$ cat config.mk
export PLATFORM = asap7
export DESIGN_NAME = rcc_div_ratio_ctrl
export DESIGN_NICKNAME = d
export VERILOG_FILES = /design/src/rtl/rcc_div_ratio_ctrl.sv
export SDC_FILE = /design/constraint.sdc
export NUM_CORES = 1
export LEC_CHECK = 0
export BUFFER_PORTS_ARGS = -buffer_cell BUFx2_ASAP7_75t_R
export CAP_MARGIN = 20
export CORE_UTILIZATION = 25
export CORNER = TC
export DETAILED_ROUTE_END_ITERATION = 8
export PLACE_DENSITY = 0.42
export SETUP_SLACK_MARGIN = 2.0
export SLEW_MARGIN = 20
export SYNTH_ARGS = -nofsm -noshare
export SYNTH_HDL_FRONTEND = slang
export SYNTH_SLANG_ARGS = --single-unit
$ cat constraint.sdc
# times in ps, capacitances in fF
create_clock -name clk -period 708 [get_ports clk]
set_input_delay 35.4 -clock clk [delete_from_list [all_inputs] [get_ports clk]]
set_output_delay 35.4 -clock clk [all_outputs]
set_load 0.5 [all_outputs]
$ cat src/rtl/rcc_div_ratio_ctrl.sv
// Sequences divider ratio changes: gate to 0, wait for stop, load new ratio, wait for run; ack 1 cycle
// after a same-ratio accept, >= GATE_CYC+2 after a full change; req_rdy only in IDLE, busy requests dropped.
module rcc_div_ratio_ctrl #(
  parameter int RATIO_WID = 8,
  parameter int RST_RATIO = 1,
  parameter int GATE_CYC  = 4,
  parameter int TMO_CYC   = 64
) (
  input  logic                 clk,
  input  logic                 rst,
  input  logic                 req_vld,
  output logic                 req_rdy,
  input  logic [RATIO_WID-1:0] req_ratio,
  input  logic                 div_en_s,
  output logic [RATIO_WID-1:0] ratio,
  output logic [RATIO_WID-1:0] cur_ratio,
  output logic                 busy,
  output logic                 ack,
  output logic                 err
);

  localparam int TMR_WID = $clog2(TMO_CYC + 1);
  localparam logic [TMR_WID-1:0]   GATE_LAST = TMR_WID'(GATE_CYC - 1);
  localparam logic [TMR_WID-1:0]   TMO_LAST  = TMR_WID'(TMO_CYC - 1);
  localparam logic [RATIO_WID-1:0] RST_R     = RATIO_WID'(RST_RATIO);

  typedef enum logic [1:0] {IDLE, GATE, LOAD, ACK} state_t;

  state_t               state;
  logic [TMR_WID-1:0]   timer;
  logic [RATIO_WID-1:0] new_r;

  assign req_rdy = (state == IDLE);
  assign busy    = (state != IDLE);

  always_ff @(posedge clk) begin
    if (rst) begin
      state     <= IDLE;
      timer     <= '0;
      new_r     <= '0;
      ratio     <= RST_R;
      cur_ratio <= RST_R;
      ack       <= 1'b0;
      err       <= 1'b0;
    end else begin
      ack <= 1'b0;
      case (state)
        IDLE: begin
          if (req_vld) begin
            new_r <= req_ratio;
            err   <= 1'b0;
            timer <= '0;
            if (req_ratio == cur_ratio) begin
              state <= ACK;
              ack   <= 1'b1;
            end else if (cur_ratio == '0) begin
              // divider is already gated, so the new ratio can go straight out
              state <= LOAD;
              ratio <= req_ratio;
            end else begin
              state <= GATE;
              ratio <= '0;
            end
          end
        end
        GATE: begin
          if (timer >= GATE_LAST && !div_en_s) begin
            timer <= '0;
            if (new_r != '0) begin
              state <= LOAD;
              ratio <= new_r;
            end else begin
              state     <= ACK;
              ack       <= 1'b1;
              cur_ratio <= '0;
            end
          end else if (timer >= TMO_LAST) begin
            state     <= ACK;
            ack       <= 1'b1;
            err       <= 1'b1;
            cur_ratio <= '0;
          end else begin
            timer <= timer + 1'b1;
          end
        end
        LOAD: begin
          // timer only advances below TMO_LAST, so it can never wrap
          if (div_en_s || timer >= TMO_LAST) begin
            state     <= ACK;
            ack       <= 1'b1;
            cur_ratio <= new_r;
            if (!div_en_s) err <= 1'b1;
          end else begin
            timer <= timer + 1'b1;
          end
        end
        ACK: begin
          state <= IDLE;
        end
        default: begin
          state <= IDLE;
        end
      endcase
    end
  end

endmodule

# ---- Word-level counts from Yosys, hierarchy flattened
# Index checks and enable logic that the tools add are counted.
dict set report word_totals {
  word_cells 79
  output_inout_bits 20
  reg_bits 35
  input_bits 12
}
dict set report op_classes {
  reduce_logical 16
  n_lt_le_gt_ge 2
  addsub 1
  eq_ne 16
  mux 37
}
# operator n
set ops {}
lappend ops {{$mux 8} 9}
lappend ops {{$pmux 8 s2} 2}
lappend ops {{$mux 7} 4}
lappend ops {{$pmux 7 s3} 1}
lappend ops {{$ne 2x2->1 const B} 9}
lappend ops {{$mux 1} 12}
lappend ops {{$mux 2} 6}
lappend ops {{$ne 3x3->1 const B} 3}
lappend ops {{$eq 8x8->1} 1}
lappend ops {{$logic_not 8->1} 1}
lappend ops {{$pmux 2 s4} 1}
lappend ops {{$reduce_and 4->1} 2}
lappend ops {{$reduce_bool 8->1} 1}
lappend ops {{$add 7x1->7 const B} 1}
lappend ops {{$ge 7x2->1 const B} 1}
lappend ops {{$ge 7x6->1 const B} 1}
lappend ops {{$pmux 1 s3} 2}
lappend ops {{$reduce_and 6->1} 1}
lappend ops {{$reduce_bool 2->1} 3}
lappend ops {{$reduce_and 5->1} 1}
lappend ops {{$eq 2x2->1 const B} 2}
lappend ops {{$reduce_and 3->1} 1}
lappend ops {{$reduce_bool 3->1} 1}
lappend ops {{$eq 2x1->1 const B} 1}
lappend ops {{other kinds (5)} 5}

# ---- Logic depth before layout (Yosys ltp)
# Gate-level depths: netlist of run 1.
dict set report depth {
  depth_word 5
  depth_mapped 8
  mapped_depth_nobuf 6
}

# ---- Worst setup path after synthesis of run 1
# No wires, ideal clock.
dict set report synth_timing {
  path_kind {register to register}
  start {reg timer[1]}
  end {reg cur_ratio[0]}
  t_arrival_ps 247.3
  path_slack_ps 439.4
  setup_ps 21.3
  period_less_slack_ps 268.6
  n_path_buf 0
  path_stages_with_launch 6
  required_ps 686.7
  cell_sequence {DFFHQNx1 -> OR5x1 -> OAI21x1 -> AOI221x1 -> OA211x2 -> AOI21x1}
}
dict set report synth_between {
  elab_chain_cells 4
  word_cells_on_any_way 10
  classes_between {order compare (2); eq/ne (3); mux (2); reduce/logical (3)}
}
# item line
set synth_rtl {}
lappend synth_rtl {{from (decl)} 30} ;# logic [TMR_WID-1:0] timer;
lappend synth_rtl {{from (signal assigned)} 83} ;# timer <= timer + 1'b1;
lappend synth_rtl {{from (signal assigned)} 94} ;# timer <= timer + 1'b1;
lappend synth_rtl {{$ge 7x2->1 or $ge 7x6->1 (tied branches)} {67, 77, 88}}
lappend synth_rtl {{$logic_and 1x1->1 or $logic_or 1x1->1 (tied branches)} {67, 88}}
lappend synth_rtl {{$ne 3x3->1 (no source line), or another cell as far along} --}
lappend synth_rtl {{$reduce_and 4->1 (no source line) or $pmux 8 s2 (tied branches)} --}
lappend synth_rtl {{to (signal assigned)} 91} ;# cur_ratio <= new_r;
lappend synth_rtl {{to (decl)} 16} ;# output logic [RATIO_WID-1:0] cur_ratio,
# Several ways; a longest one is shown, not always the timed one.
# A chain may end at the register's enable or synchronous reset.

# ---- Worst setup path in the final report of run 1
dict set report layout_timing {
  start {reg state[1]}
  end {reg ratio[4]}
}
dict set report layout_between {
  elab_chain_cells 3
  word_cells_on_any_way 9
  classes_between {eq/ne (5); mux (1); reduce/logical (3)}
}
# item line
set layout_rtl {}
lappend layout_rtl {{from (decl)} 29} ;# state_t state;
lappend layout_rtl {{from (signal assigned)} 38} ;# state <= IDLE;
lappend layout_rtl {{from (signal assigned)} 54} ;# state <= ACK;
lappend layout_rtl {{from (signal assigned)} 58} ;# state <= LOAD;
lappend layout_rtl {{$eq 2x1->1 or $logic_not 2->1 (tied branches)} 47} ;# case (state)
lappend layout_rtl {{$ne 2x2->1 (no source line) or $reduce_bool 2->1 (tied branches)} --}
lappend layout_rtl {{$reduce_and 5->1 (no source line)} --}
lappend layout_rtl {{to (signal assigned)} 59} ;# ratio <= req_ratio;
lappend layout_rtl {{to (signal assigned)} 71} ;# ratio <= new_r;
lappend layout_rtl {{to (decl)} 15} ;# output logic [RATIO_WID-1:0] ratio,
# Several ways; a longest one is shown, not always the timed one.

==> results by group, run 1 <==
STA
  • Final Max Tran Viols: 0
  • Relative slew slack: a little over two fifths
  • RSZ-0062 raised after global routing: no
  • Final Hold Fails: 0
  • Clk_skew: about 2.8 ps
  • Final Cycle Share: 45.5%
  • Setup violators final: 0
  • Setup TNS: 0 ps
  • Post-layout min period: 322 ps
  • Least-Margin Pin Slew: 179 ps
  • Fmax: 3110 MHz

Placed design
  • Placed insts: 351
  • HPWL after DPL: 549 um
  • PortBufs: 31
  • GPL Wtd Cong: 0.539

Worst hold path
  • Min-delay worst type: input port to flip-flop

Worst setup path
  • CP Class: flip-flop to flip-flop
  • Critical Path Start Type: flip-flop
  • Arr. time, crit path: 373 ps
  • Worst path required time: 759 ps
  • Critical path fanouts, max: 12
  • Kind of end point of the critical path: flip-flop
  • Reg-to-reg slack, setup: 386 ps

Clock tree
  • Reg clk slew, reported paths: 21 ps
  • Post-cts resize count: 0
  • Num CTS Buffers: 5
  • H-Tree Depth: 2
  • Clock Sinks: 35
  • CTS tree: done
  • Clk buf depth: 2
  • Hold buffer count at CTS: 0
  • Worst skew pair latency: 55 ps
  • Clk root buf: BUFx4
  • Post-CTS Setup Repair Bufs: 0

Floorplanning
  • Placeable Area: 119 um2
  • Starting Density: about 26%
  • Num rows: 40
  • Die area: about 170 um2
  • Die H: between 10 and 15 um
  • I/O pins: 32
  • Die width: 13.1 um

Drt
  • DRT iter0 DRCs: 37
  • DRT Wirelength: 733 um
  • M2 WL: 329 um
  • M4 wire length: 57 um
  • Pre-antenna DRT Iters: 3
  • Post-route ant nets: 0
  • M3 wire len: about 320 um
  • Via density: 6.61
  • Vias: 2360
  • DRC Markers: 0
  • Wire length per cell: between 2 and 2.5 um

Yosys
  • Net Count, Synth: about 270
  • Ys Warns: 1
  • Synth Register Bits: 35
  • Most used DFF post-synth: DFFHQNx1
  • Register area share after synthesis: about a third
  • Mean Syn Cell Area: roughly 0.12 um2
  • Synth Instances: 257
  • Async S/R FF share, synth: 0%
  • Mapped Area: 30.7 um2
  • Cell variety after synth: 31

Status
  • Status: complete, no violations

GRT
  • Gr usage total: 5.37%
  • First-pass GRT wire length: 1130 um
  • Largest net degree at the start of global routing: 30
  • Total gr overflow: 0
  • Number of global-route vias before repair: 2143

Power
  • Sequential Power Share: slightly below 40%
  • Switching share of power: a little under two fifths
  • Leak: 30.0 nW
  • Int Power: 141 uW
  • Logic gate share of total power: 45.7%
  • Pwr/cell area: ~6500 nW/um2
  • Peak supply drop: 1.10 mV
  • Clock share of power: between 10 and 15%
  • Psw: 85.4 uW

Finish
  • Antenna cells: 0
  • Fin nets: 290
  • Synthesis-to-finish area growth: 12.4%
  • Fraction of layout cells with a size suffix above 1: 35.0%
  • Final cell count without fillers: 357

Flow run
  • Max-cap violations: 0
registers in the layout, indices dropped and copies added, names as in the netlist:
| signal | cells |
|---|---|
| timer | 7 |
| err | 1 |
| new_r | 8 |
| state | 2 |
| ack | 1 |
| cur_ratio | 8 |
| ratio | 8 |
power groups by stage:
stage	sequential [mW]	clock [mW]	combinational, mW
floorplan	0.0876	0	0.0932
global placement	0.0919	0	0.105
detailed placement	0.0919	0	0.104
CTS	0.0893	0.0344	0.104
global route	0.0901	0.0363	0.110
finish	0.0892	0.0334	0.103
cells by family after synthesis:
family | after synthesis | share of synthesized area [%]
and+or+nand+nor | 63 | 20.0
xor gates and xnor gates | 8 | 4.17
AOI/OAI and AO/OA | 84 | 31.1
DFF | 35 | 33.2
buffers and inverters | 67 | 11.6
layout by cell type (no fill, tap or decap), drive strengths merged:
master,n
XOR2,8
OR2,5
AND3,8
AND4,10
OA21,9
AOI21,3
OA211,23
OR4,4
AO21,19
INV,50
DFFHQN,35
AO32,11
AOI22,4
OR5,5
AO22,7
AO221,1
NAND2,5
AND2,5
NOR2,8
BUF,37
NOR3,1
OAI21,6
OR3,12
AOI221,1
synth_stat cells, types with 5 or more instances:
master,count,share of area (%)
XOR2x2,8,4.2
OA211x2,23,8.7
AND3x1,8,2.3
AO32x1,11,4.2
AO21x1,12,3.4
AND4x1,9,3.0
AO21x2,7,2.3
OR5x1,5,1.9
DFFHQNx1,35,33
INVx1,49,7.0
OR3x1,12,3.4
OR2x2,5,1.4
OAI21x1,6,2.3
AO22x1,7,3.0
NAND2x1,5,1.4
NOR2x1,8,2.3
BUFx2,14,3.3
OA21x2,9,3.0
worst max-delay path, stage by stage, from the launching register on:
cell      delay, ps
DFFHQNx1         88
NAND2x1          21
INVx1            47
AND3x1           71
NOR3x2           44
OA211x2          43
path summary, 6_finish.rpt:
path	start	end	depth (start not counted)
max	state[1]	ratio[4]	5
min	req_ratio[3]	new_r[3]	2
max reg2reg	state[1]	ratio[4]	5
min reg2reg	ratio[5]	ratio[5]	2
per-stage QoR:
stage	power (mW)	area (um2)	util (%)	setup slack (ps)	hold WS [ps]
global route	0.236	34.6	29.0	369	12.3
CTS	0.228	34.6	29.0	387	13.8
detailed placement	0.196	34.0	28.6	386	69.0
global placement	0.196	34.0	28.6	385	68.9
finish	0.226	34.6	29.0	386	15.1
floorplan	0.181	30.7	-	439	54.8
layout make-up:
type                       count  area (um2)
sequential                    35        10.2
clock buffer                   6       0.583
timing repair buffer          31        2.26
multi-input combinational    155        17.0
tap                           80        2.33
fill                         592        84.4
inverter                      50        2.20
layer usage:
metal | vias up | track usage [%] | share of wire (%)
M3 | 104 | 9.68 | 44
M2 | 1282 | 13.0 | 45
M4 | 24 | 1.97 | 7.8
M7 | - | 0 | 0
M6 | 0 | 0 | 0
M5 | 0 | 1.83 | 3.1
M1 | 950 | - | -
Power figures use the tool's default switching activity.
==> run 2, diff against run 1 <==
--- a/config.mk
+++ b/config.mk
@@ -10,7 +10,7 @@
 export CORE_UTILIZATION = 25
 export CORNER = TC
 export DETAILED_ROUTE_END_ITERATION = 8
-export PLACE_DENSITY = 0.42
+export PLACE_DENSITY = 0.43
 export SETUP_SLACK_MARGIN = 2.0
 export SLEW_MARGIN = 20
 export SYNTH_ARGS = -nofsm -noshare
==> constraint.sdc (replaced) <==
# times in ps, capacitances in fF
create_clock -name clk -period 260 [get_ports clk]
set_input_delay 13 -clock clk [delete_from_list [all_inputs] [get_ports clk]]
set_output_delay 13 -clock clk [all_outputs]
set_load 0.5 [all_outputs]
==> run 2 against run 1 <==
Effect of this change: sequential share of layout area is 5.3 points lower; combinational power rose to 4.1 times the previous value; die area unchanged; flip-flop and latch count unchanged; cell area up 22%; sequential power grew to 2.6 times the previous value; critical path depth increased by 1; first-iteration DRC count up 51%; the flow now finishes with violations (setup timing); count of clock-buffer cells in the layout stayed put; worst hold slack worse by 9.1 ps.
==> results by group, run 2 (same netlist as run 1, synthesis figures left out) <==
Status
  • Status: finished with violations (was complete, no violations)
  • Violated checks: setup timing

Floorplanning
  • Placeable Area: 119 um2 (unchanged)
  • Starting Density: 25.8% (unchanged)
  • Num rows: 40 (unchanged)
  • I/O pins: 32 (unchanged)
  • Die width: 13.1 um (unchanged)
  • Die H: 13.1 um (unchanged)
  • Die area: 171 um2 (unchanged)

Drt
  • Pre-antenna DRT Iters: 4 (was 3)
  • DRT Wirelength: 836 um (was 733 um)
  • Via density: 6.37 (was 6.61)
  • Vias: 2765 (was 2360)
  • Post-route ant nets: 0 (unchanged)
  • DRC Markers: 0 (unchanged)
  • DRT iter0 DRCs: 56 (was 37)
  • Wire length per cell: 1.93 um (was 2.05 um)

Worst setup path
  • Slowest cell on the critical path: DFFHQNx1 (unchanged)
  • Kind of end point of the critical path: flip-flop (unchanged)
  • Critical Path Start Type: flip-flop (unchanged)
  • Critical path cell sequence: BUFx3 > AND4x1 > OA211x2 > AO32x1 > OR4x1 > OA211x2 (was NAND2x1 > INVx1 > AND3x1 > NOR3x2 > OA211x2)
  • Crit path top cell by count: OA211x2
  • Worst path required time: 315 ps (was 759 ps)
  • Arr. time, crit path: 320 ps (was 373 ps)
  • Crit-path max cell delay: 59 ps (was 88 ps)
  • Critical path fanouts, max: 8 (was 12)
  • CP Class: flip-flop to flip-flop (unchanged)

Power
  • Final Power: 791 uW (was 226 uW)
  • Pwr/cell area: 18800 nW/um2 (was 6540 nW/um2)
  • Peak supply drop: 3.95 mV (was 1.10 mV)
  • Leak: 43.8 nW (was 30.0 nW)

GRT
  • Grt M4 use: 1.68% (was 1.97%)
  • M2 Use GR: 14.7% (was 13.0%)
  • Top Usage Layer GRT: M2 (unchanged)
  • First-pass GRT wire length: 1260 um (was 1130 um)
  • Largest net degree at the start of global routing: 29 (was 30)
  • M3 Use GR: 10.7% (was 9.68%)
  • Total gr overflow: 0 (unchanged)
  • Number of global-route vias before repair: 2477 (was 2143)
  • Gr usage total: 5.90% (was 5.37%)

Clock tree
  • Clock Sinks: 35 (unchanged)
  • H-Tree Depth: 2 (unchanged)
  • Clk buf depth: 2 (unchanged)
  • CTS tree: done (unchanged)
  • Clk root buf: BUFx4 (unchanged)
  • Worst skew pair latency: 57 ps (was 55 ps)
  • Reg clk slew, reported paths: 26 ps (was 21 ps)
  • Num CTS Buffers: 5 (unchanged)

STA
  • Fmax: 3770 MHz (was 3110 MHz)
  • Final Cycle Share: 102% (was 45.5%)
  • Setup violators final: 5 (was 0)
  • Final worst slack: -5.24 ps (was 386 ps)
  • Least-Margin Pin Slew: 75.6 ps (was 179 ps)
  • RSZ-0062 raised after global routing: yes (was no)
  • Clk_skew: 3.60 ps (was 2.79 ps)
  • Final Max Tran Viols: 0 (unchanged)
  • Final Hold Fails: 0 (unchanged)
  • Post-layout min period: 265 ps (was 322 ps)
  • Relative slew slack: 76.4% (was 44.0%)

Finish
  • Synthesis-to-finish area growth: 36.9% (was 12.4%)
  • Commonest non-fill, non-tap cells in the layout: 60 x BUFx3, 48 x INVx1, 40 x BUFx2, 35 x DFFHQNx1, 23 x OA211x2 (was 49 x INVx1, 35 x DFFHQNx1, 32 x BUFx2, 23 x OA211x2)
  • Largest regs: cur_ratio (8), new_r (8), ratio (8) (unchanged)
  • Fraction of layout cells with a size suffix above 1: 50.3% (was 35.0%)
  • Antenna cells: 0 (unchanged)
  • Commonest non-fill, non-tap cell in the layout: BUFx3 (was INVx1)
  • Final Util: 35.4% (was 29.0%)
  • Fin nets: 365 (was 290)

Flow run
  • Max-cap violations: 0 (unchanged)

Placed design
  • HPWL after DPL: 600 um (was 549 um)
  • PortBufs: 31 (unchanged)
  • GPL Wtd Cong: 0.555 (was 0.539)

Worst hold path
  • Min-delay worst type: input port to flip-flop (unchanged)
run 2: cell count changes in the layout (fill, tap and decap cells not counted), moves of 2 or more:
cell	change
BUFx3	+60
BUFx6f	+5
BUFx2	+8
INVx3	+2
run 2: layout make-up:
class | count | area, um2
Clock buffer | 6 | 0.948
Clock inverter | 2 | 0.146
Fill cell | 631 | 76.9
Inverter | 50 | 2.22
Multi-Input combinational cell | 156 | 17.4
Sequential cell | 35 | 10.2
Tap cell | 80 | 2.33
Timing Repair Buffer | 105 | 8.89
run 2: where the power goes:
| part | internal (mW) | leakage, nW | switching, mW |
|---|---|---|---|
| logic | 0.225 | 34.6 | 0.197 |
| registers | 0.213 | 7.76 | 0.0164 |
| clock network | 0.0761 | 1.47 | 0.0631 |
| total | 0.514 | 43.8 | 0.277 |
run 2: per-stage QoR:
stage          setup slack, ps  std cells  hold slack (ps)  instance area, um2  TNS [ps]
2_1_floorplan            -8.58        257             32.4                30.8     -45.1
3_3_place_gp             -7.22        402             54.7                38.6     -38.3
3_5_place_dp             -8.73        402             54.2                38.6     -34.6
4_1_cts                  -5.02        423             5.38                40.8     -13.5
5_1_grt                  -9.73        434             3.98                42.1     -71.6
6_report                 -5.24        434             6.00                42.1     -15.3
run 2: layer usage:
metal  up-vias  routed length [um]
M7           -                   0
M6           0                   0
M5           0                  25
M4          31                  55
M3         142                 388
M2        1487                 367
M1        1105                   -
run 2: path summary, 6_finish.rpt:
check,start,to,slack (ps),cells past startpoint
worst max-delay path,cur_ratio[7],ratio[3],-5,6
worst min-delay path,req_ratio[3],new_r[3],6,3
worst max register to register,cur_ratio[7],ratio[3],-5,6
worst min register to register,ratio[2],ratio[2],69,2
run 2: critical path: cells and delay by family, from the launching register on:
kind | cells | cell delay (ps)
AND/OR/NAND/NOR | 2 | 52
AO/OA/AOI/OAI | 3 | 127
buffers and inverters | 1 | 25
flip-flops | 1 | 59
run 2: what timing repair did:
| action | CTS | global route |
|---|---|---|
| endpoints found under the hold margin | 8 | 0 |
| setup buffers | 5 | 8 |
| pin swaps | 21 | 30 |
| cloned | 0 | 3 |
| hold buffers | 8 | 0 |
| gates resized for setup | 3 | 9 |
| setup endpoints to repair | 11 | 25 |
==> run 3, diff against run 2 <==
--- a/config.mk
+++ b/config.mk
@@ -11,7 +11,6 @@
 export CORNER = TC
 export DETAILED_ROUTE_END_ITERATION = 8
 export PLACE_DENSITY = 0.43
-export SETUP_SLACK_MARGIN = 2.0
 export SLEW_MARGIN = 20
 export SYNTH_ARGS = -nofsm -noshare
 export SYNTH_HDL_FRONTEND = slang
==> run 3 against run 2 <==
Effect of this change: the flow still finishes with violations (setup timing); wire length shrank 2.0%; worst hold slack lost 0.11 ps; flip-flop and latch count is the same; clock skew grew 0.23 ps; first-iteration DRC count grew 16%; combinational power shrank 4%; die area is the same; core utilization shrank 0.20 points; sequential power is essentially flat; sequential share of layout area grew 0.14 points; clock power is essentially flat; critical endpoint unchanged; largest cell class unchanged; highest routed layer unchanged.
==> results by group, run 3 (same netlist as run 1, synthesis figures left out) <==
Drt
  • Wire length per cell: 1.90 um (was 1.93 um)
  • M3 wire len: 373 um (was 388 um)
  • DRT iter0 DRCs: 65 (was 56)
  • DRC Markers: 0 (unchanged)
  • Pre-antenna DRT Iters: 4 (unchanged)
  • Vias: 2692 (was 2765)
  • Post-route ant nets: 0 (unchanged)
  • M4 wire length: 52 um (was 55 um)
  • M2 WL: 368 um (was 367 um)
  • DRT Wirelength: 819 um (was 836 um)
  • Via density: 6.23 (was 6.37)

Finish
  • Fraction of layout cells with a size suffix above 1: 49.7% (was 50.3%)
  • Antenna cells: 0 (unchanged)
  • Register Area: 10.2 um2 (unchanged)
  • Fin nets: 363 (was 365)
  • Multi-input logic area: 17.3 um2 (was 17.4 um2)
  • Synthesis-to-finish area growth: 36.1% (was 36.9%)
  • Final Util: 35.2% (was 35.4%)
  • Final Cell Area: 41.9 um2 (was 42.1 um2)
  • Fill cells: 630 (was 631)
  • Commonest non-fill, non-tap cells in the layout: 60 x BUFx3, 48 x INVx1, 39 x BUFx2, 35 x DFFHQNx1, 23 x OA211x2 (was 60 x BUFx3, 48 x INVx1, 40 x BUFx2, 35 x DFFHQNx1, 23 x OA211x2)
  • Commonest non-fill, non-tap cell in the layout: BUFx3 (unchanged)
  • Largest regs: cur_ratio (8), new_r (8), ratio (8) (unchanged)

Worst setup path
  • Worst path required time: 315 ps (about the same)
  • Reg-to-reg startpoint: cur_ratio[7] (unchanged)
  • Kind of end point of the critical path: flip-flop (unchanged)
  • Critical path fanouts, max: 8 (unchanged)
  • CP Class: flip-flop to flip-flop (unchanged)
  • Critical Path Start: cur_ratio[7] (unchanged)
  • Critical Path Start Type: flip-flop (unchanged)
  • Arr. time, crit path: 321 ps (was 320 ps)

GRT
  • Largest net degree at the start of global routing: 29 (unchanged)
  • First-pass GRT wire length: 1260 um (unchanged)
  • Number of global-route vias before repair: 2480 (was 2477)
  • Gr usage total: 5.90% (unchanged)
  • Total gr overflow: 0 (unchanged)

Clock tree
  • Clk buf depth: 2 (unchanged)
  • Reg clk slew, reported paths: 26 ps (about the same)
  • H-Tree Depth: 2 (unchanged)
  • Clock Sinks: 35 (unchanged)
  • Worst skew pair latency: 57 ps (about the same)
  • Num CTS Buffers: 5 (unchanged)
  • Clk root buf: BUFx4 (unchanged)
  • CTS tree: done (unchanged)

STA
  • Least-Margin Pin Slew: 75.9 ps (was 75.6 ps)
  • Setup TNS: -15.5 ps (was -15.3 ps)
  • Final worst slack: -5.96 ps (was -5.24 ps)
  • Final Cycle Share: 102% (about the same)
  • Final Max Tran Viols: 0 (unchanged)
  • Fmax: 3760 MHz (was 3770 MHz)
  • Relative slew slack: 76.3% (was 76.4%)
  • Setup violators final: 4 (was 5)
  • Final Hold Fails: 0 (unchanged)
  • Post-layout min period: 266 ps (was 265 ps)
  • Clk_skew: 3.84 ps (was 3.60 ps)
  • RSZ-0062 raised after global routing: yes (unchanged)

Floorplanning
  • Die H: 13.1 um (unchanged)
  • Starting Density: 25.8% (unchanged)
  • Die width: 13.1 um (unchanged)
  • Num rows: 40 (unchanged)
  • Die area: 171 um2 (unchanged)
  • I/O pins: 32 (unchanged)
  • Placeable Area: 119 um2 (unchanged)

Worst hold path
  • Min-delay worst type: input port to flip-flop (unchanged)
  • Hold path start: req_ratio[3] (unchanged)

Power
  • Peak supply drop: 3.87 mV (was 3.95 mV)
  • Pwr/cell area: 18500 nW/um2 (was 18800 nW/um2)
  • Final Power: 776 uW (was 791 uW)
  • Leak: 43.4 nW (was 43.8 nW)

Status
  • Status: finished with violations (unchanged)
  • Violated checks: setup timing (unchanged)

Placed design
  • GPL Wtd Cong: 0.555 (unchanged)
  • DP Area: 38.6 um2 (unchanged)
  • PortBufs: 31 (unchanged)
  • HPWL after DPL: 600 um (unchanged)

Flow run
  • Max-cap violations: 0 (unchanged)
run 3: where the power goes:
part | switching [mW] | internal (mW)
Clock | 0.0630 | 0.0761
Combinational | 0.193 | 0.214
Sequential | 0.0164 | 0.213
run 3: layer usage:
layer | vias to the layer above | global-route usage (%) | share of wire, %
M1 | 1100 | - | -
M2 | 1442 | 14.7 | 45
M3 | 125 | 10.7 | 46
M4 | 25 | 1.68 | 6.3
M5 | 0 | 1.88 | 3.1
M6 | 0 | 0 | 0
M7 | - | 0 | 0
run 3: worst max-delay path: stages, from the launching register on:
cell and delay (ps):
DFFHQNx1 58, BUFx3 24, AND4x1 20, OA211x2 53
AO32x1 38, OR4x1 32, OA211x2 37
run 3: worst paths after layout:
check	slack, ps	endpoint	cells past startpoint
hold reg to reg	69	ratio[2]	2
hold / removal	6	new_r[3]	3
setup reg to reg	-6	ratio[3]	6
setup / recovery	-6	ratio[3]	6
run 3: cell type report:
class	count	area share, %
flip-flops and latches	35	24.4
clock inverters	2	0.348
repair buffers	103	20.7
clock buffers	6	2.26
inverters	50	5.29
multi-input cells	156	41.4
well taps	80	5.57
run 3: repair_timing:
action,4_1_cts,5_1_grt
cloned,0,2
hold buffers,8,0
endpoints found under the hold margin,8,0
pin swaps,19,27
setup buffers,5,7
gates resized for setup,2,7
endpoints found under the setup margin,9,25
run 3: through the flow:
step / worst slack, ps / hold slack (ps) / std cells
finish: -5.96 / 5.90 / 432
global route: -10.7 / 3.96 / 432
CTS: -5.38 / 5.38 / 423
detailed placement: -8.73 / 54.2 / 402
global placement: -7.22 / 54.7 / 402
floorplan: -8.58 / 32.4 / 257
